<file path="src/rtl/lpif_rxfifo_quarter_buf.sv">
`default_nettype none
// ============================================================================
// Module   : lpif_rxfifo_quarter_buf
// Brief    : Credit-managed receive FIFO feeding the x4 asym2 quarter-rate
//            LPIF unpacker; first-word fall-through, one credit per pop.
// Revision : 1.0 - initial release
// ============================================================================
module lpif_rxfifo_quarter_buf #(
    parameter int WIDTH  = 308,
    parameter int DEPTH  = 8,
    parameter int AWIDTH = $clog2(DEPTH)
) (
    input  logic              clk_wr,
    input  logic              rst_wr,
    input  logic              rx_online,
    input  logic [WIDTH-1:0]  rxfifo_push_data,
    input  logic              rxfifo_push_vld,
    output logic [WIDTH-1:0]  rxfifo_downstream_data,
    output logic              rxfifo_downstream_vld,
    input  logic              rxfifo_downstream_rdy,
    output logic              rx_credit_return,
    output logic [AWIDTH:0]   fifo_count,
    output logic              overflow_err,
    output logic              push_offline_err
);

    typedef enum logic [1:0] {
        S_IDLE   = 2'd0,
        S_INIT   = 2'd1,
        S_ACTIVE = 2'd2,
        S_FLUSH  = 2'd3
    } state_t;

    localparam logic [AWIDTH:0]   c_CNT_FULL  = (AWIDTH+1)'(DEPTH);
    localparam logic [AWIDTH:0]   c_CNT_ONE   = (AWIDTH+1)'(1);
    localparam logic [AWIDTH-1:0] c_PTR_ONE   = AWIDTH'(1);
    localparam logic [AWIDTH-1:0] c_INIT_LAST = AWIDTH'(DEPTH - 1);

    state_t              r_state;
    logic [AWIDTH-1:0]   r_wr_ptr;
    logic [AWIDTH-1:0]   r_rd_ptr;
    logic [AWIDTH-1:0]   r_init_cnt;
    logic [AWIDTH:0]     r_count;
    logic                r_credit;
    logic                r_overflow;
    logic                r_offline;
    logic [WIDTH-1:0]    r_mem [DEPTH];

    logic                w_active;
    logic                w_vld;
    logic                w_full;
    logic                w_pop;
    logic                w_push_ok;
    logic                w_drop_full;
    logic                w_drop_offline;

    assign w_active       = (r_state == S_ACTIVE);
    assign w_vld          = w_active && (r_count != '0);
    assign w_full         = (r_count == c_CNT_FULL);
    assign w_pop          = w_vld && rxfifo_downstream_rdy;
    // A pop on the same edge frees the slot, so a push into a full FIFO is legal then.
    assign w_push_ok      = w_active && rxfifo_push_vld && (!w_full || w_pop);
    assign w_drop_full    = w_active && rxfifo_push_vld && w_full && !w_pop;
    assign w_drop_offline = !w_active && rxfifo_push_vld;

    always_ff @(posedge clk_wr) begin
        if (w_push_ok) begin
            r_mem[r_wr_ptr] <= rxfifo_push_data;
        end
    end

    always_ff @(posedge clk_wr or posedge rst_wr) begin
        if (rst_wr) begin
            r_state    <= S_IDLE;
            r_wr_ptr   <= '0;
            r_rd_ptr   <= '0;
            r_init_cnt <= '0;
            r_count    <= '0;
            r_credit   <= 1'b0;
            r_overflow <= 1'b0;
            r_offline  <= 1'b0;
        end else begin
            r_credit <= 1'b0;
            if (w_drop_full) begin
                r_overflow <= 1'b1;
            end
            if (w_drop_offline) begin
                r_offline <= 1'b1;
            end

            case (r_state)
                S_IDLE: begin
                    if (rx_online) begin
                        r_state    <= S_INIT;
                        r_init_cnt <= c_INIT_LAST;
                    end
                end

                S_INIT: begin
                    // Link loss abandons the remaining initial credits.
                    if (!rx_online) begin
                        r_state <= S_FLUSH;
                    end else begin
                        r_credit <= 1'b1;
                        if (r_init_cnt == '0) begin
                            r_state <= S_ACTIVE;
                        end else begin
                            r_init_cnt <= r_init_cnt - c_PTR_ONE;
                        end
                    end
                end

                S_ACTIVE: begin
                    r_credit <= w_pop;
                    if (w_push_ok) begin
                        r_wr_ptr <= r_wr_ptr + c_PTR_ONE;
                    end
                    if (w_pop) begin
                        r_rd_ptr <= r_rd_ptr + c_PTR_ONE;
                    end
                    case ({w_push_ok, w_pop})
                        2'b10:   r_count <= r_count + c_CNT_ONE;
                        2'b01:   r_count <= r_count - c_CNT_ONE;
                        default: r_count <= r_count;
                    endcase
                    if (!rx_online) begin
                        r_state <= S_FLUSH;
                    end
                end

                S_FLUSH: begin
                    r_wr_ptr <= '0;
                    r_rd_ptr <= '0;
                    r_count  <= '0;
                    r_state  <= S_IDLE;
                end

                default: begin
                    r_state <= S_IDLE;
                end
            endcase
        end
    end

    // Stale memory is masked so the head word reads zero whenever nothing is valid.
    assign rxfifo_downstream_data = w_vld ? r_mem[r_rd_ptr] : '0;
    assign rxfifo_downstream_vld  = w_vld;
    assign rx_credit_return       = r_credit;
    assign fifo_count             = r_count;
    assign overflow_err           = r_overflow;
    assign push_offline_err       = r_offline;

endmodule
`default_nettype wire

</file>
<file path="config.mk">
export PLATFORM = asap7
export DESIGN_NAME = lpif_rxfifo_quarter_buf
export DESIGN_NICKNAME = d
export VERILOG_FILES = /design/src/rtl/lpif_rxfifo_quarter_buf.sv
export SDC_FILE = /design/constraint.sdc
export NUM_CORES = 2
export LEC_CHECK = 0
export ABC_CLOCK_PERIOD_IN_PS = 235
export BUFFER_PORTS_ARGS = -buffer_cell BUFx3_ASAP7_75t_R
export CORE_MARGIN = 1
export CORE_UTILIZATION = 34
export CORNER = BC
export CTS_CLUSTER_SIZE = 12
export DETAILED_ROUTE_END_ITERATION = 10
export SYNTH_ARGS = -nofsm -noshare
export SYNTH_HDL_FRONTEND = slang
export SYNTH_SLANG_ARGS = --single-unit
</file>
<file path="constraint.sdc">
# times in ps, capacitances in fF
create_clock -name clk_wr -period 235 [get_ports clk_wr]
set_input_delay 11.75 -clock clk_wr [delete_from_list [all_inputs] [get_ports clk_wr]]
set_output_delay 11.75 -clock clk_wr [all_outputs]
set_load 2 [all_outputs]
</file>
==> results.toml <==
[outcome]
status = "finished with violations"
violations = "setup timing"

[worst_setup_path]
crit_path_start = "r_rd_ptr[0]"
crit_family = "buffers and inverters"
arrival_ps = 359
cpPeakStageDelay_ps = 46
path_cells = "BUFx5 > BUFx12f > BUFx24 > NAND2x2 > OA211x2 > OR3x1 > AND3x2 > BUFx3"
r2r-end = "r_mem[1][23]"
reg2regPathDepth = 10
r2r-start = "fifo_count[1]"
cp_slowest_cell = "DFFASRHQNx1"
crit_path_end_kind = "output port"
crit_path_end = "rxfifo_downstream_data[202]"
start_kind = "register"
crit_type = "reg -> out"
worst-path-stages = 8
required_ps = 223
reg2reg_slack_ps = -54
critical_path_buf_inv_count = 4
cp_max_fo = 41

[sta]
rsz0062_at_grt = "yes"
finalSetupTns_ps = -107164
setup_slack_ps = -136
skew_ps = 14.6
fin_crit_sh = 1.58
worstMarginPinSlew_ps = 149
whs_ps = 30.0
hold_viol_final = 0
max_freq_mhz = 2700
layout_min_cycle_time_ps = 371
maxSlewHeadroom = 0.533
setup_viol = 2748
slew_viol_final = 0

[global_routing]
use_m4 = 0.0181
grt_util_m3 = 0.210
grt_start_max_net_pins = 82
m2_usage = 0.241
grt_overflow = 0
grt_pass1_wl_mm = 65.8
grt_pass1_vias = 114050
groute.usage.overall = 0.100
top_usage_layer = "M2"

[clock_network]
clk_pin_slew_worst_paths_ps = 11
cts_buffers = 229
cts_root_buf = "BUFx16f"
cts.sinks = 2482
htree_levels = 4
cts_tree = "built"
cts.path.max_buffers = 4
insertion_delay_ps = 107

[floorplan]
rows = 257
dieArea_mm2 = 0.00513
core_area_mm2 = 0.00483
initial_core_util = 0.341
die_y_um = 71.6
die_w_um = 71.6
io_pins = 629

[yosys]
ys_warn_count = 1
ys_seq_elements = 2482
synth.area.top_cells = "DFFHQNx1, AO21x1, NOR2x1"
synth.cell_area_mm2 = 0.00165
synth_cell_type_count = 34
ys_seq_area_frac = 0.440
synth.avg_cell_area_um2 = 0.125
synth_top_area_frac = 0.436
syn_inst = 13212
synth_area_leader_cell = "DFFHQNx1"

[layout]
final_area_mm2 = 0.00208
final_nets = 17148
diodes = 0
layout.cells.non_filler = 17623
final_core_util = 0.430
final_common_cell = "BUFx2"
drive_above_1_share = 0.376
area_growth_pct = 26.0
layout_common_cells = "BUFx2, DFFHQNx1, AO21x1"

[drt]
vias = 128230
drt_pre_antenna_iters = 4
drc = 0
drt-initial-drc-count = 2735
routedWlPerCell_um = 2.55
routed_wl_mm = 44.9
final_antenna_net_count = 0
routed_via_density = 7.28

[pwr]
p_leak_nw = 1420
ir_drop_mv = 17.8
powerDensity_mw_per_mm2 = 35900
total_power_mw = 74.5

[place]
place_inst = 14404
pre_cts_ws_ps = -40.7
dpl_cell_area_mm2 = 0.00173
numPortBuffers = 628
hpwl_mm = 28.1
gp_congestion = 0.558

[run]
drv_cap = 0

[hold_path]
min_path_type = "in -> async"
[sequential cells by signal, summed over array words and instances, names as in the netlist]
signal	count
fifo_count	4
overflow_err	1
push_offline_err	1
r_init_cnt	3
r_mem	2464
r_rd_ptr	3
r_state	2
r_wr_ptr	3
rx_credit_return	1
[power breakdown]
group | switching, mW | internal, mW | leakage, nW | total (mW)
clock network | 6.49 | 13.1 | 107 | 19.6
registers | 3.54 | 23.5 | 368 | 27.1
logic | 11.9 | 15.9 | 946 | 27.8
total | 21.9 | 52.5 | 1420 | 74.5
[repair_timing]
action / CTS / global route
gates resized for setup: 166 / 196
endpoints found under the setup margin: 2679 / 2777
cloned: 21 / 25
endpoints found under the hold margin: 2500 / 0
pin swaps: 63 / 115
setup buffers: 30 / 35
hold buffers: 2863 / 0
[area by class of cell]
class	instances	area, um^2
well taps	773	22.5
multi-input cells	8401	776
inverters	1253	55.0
flip-flops and latches	2482	725
fillers	22230	2750
tie cells	18	0.787
repair buffers	4449	392
clock buffers	237	100
clock inverters	10	3.57
[synthesized netlist by cell type]
cell,number
OAI21x1,5
AOI211x1,10
OA21x2,2
TIEHIx1,1
XNOR2x2,4
AO21x2,13
XOR2x2,1
AND5x1,1
AND3x1,312
DFFHQNx1,2464
OR5x1,1
INVx1,1252
AND4x2,1
AO21x1,2460
AND2x2,313
BUFx2,756
BUFx4f,122
OA211x2,1236
NOR2x1,2162
BUFx6f,80
OR3x1,625
AO211x2,1
BUFx12f,13
AOI221x1,1
FAx1,1
OA33x2,1
BUFx3,104
OR2x2,4
DFFASRHQNx1,18
INVx3,1
OR4x1,5
AND4x1,1
NAND2x1,1237
AOI21x1,4
[logic make-up after synthesis]
logic type	synth area share
AOI/OAI and AO/OA	0.221
xor gates and xnor gates	0.000487
adders and majority gates	0.000124
buffers and inverters	0.0901
DFF	0.440
other	0.0000266
and+or+nand+nor	0.248
[tightest hold or removal path: stages]
cell	delay, ps
BUFx2	11
BUFx2	13
BUFx2	13
BUFx3	12
BUFx2	12
BUFx2	12
BUFx2	12
INVx1	5
BUFx2	13
BUFx2	12
BUFx2	30
[layer usage]
layer / routed length [um] / part of all wire / vias to the layer above
M3: 22000 / 0.49 / 6392
M4: 3780 / 0.084 / 928
M7: 0 / 0 / -
M5: 1250 / 0.028 / 8
M2: 17900 / 0.40 / 70415
M1: - / - / 50487
M6: 2 / 0.000045 / 0
[how the worst min path moves through the flow]
| stage | from | to |
|---|---|---|
| 3_5_place_dp | rxfifo_push_data[222] | r_mem[0][222] |
| 6_report | rst_wr | r_rd_ptr[2] |
| 5_1_grt | rx_online | rx_credit_return |
| 2_1_floorplan | rxfifo_push_vld | push_offline_err |
| 3_3_place_gp | rxfifo_push_data[227] | r_mem[1][227] |
| 4_1_cts | rxfifo_push_data[122] | r_mem[3][122] |
(Power assumes the default switching activity.)
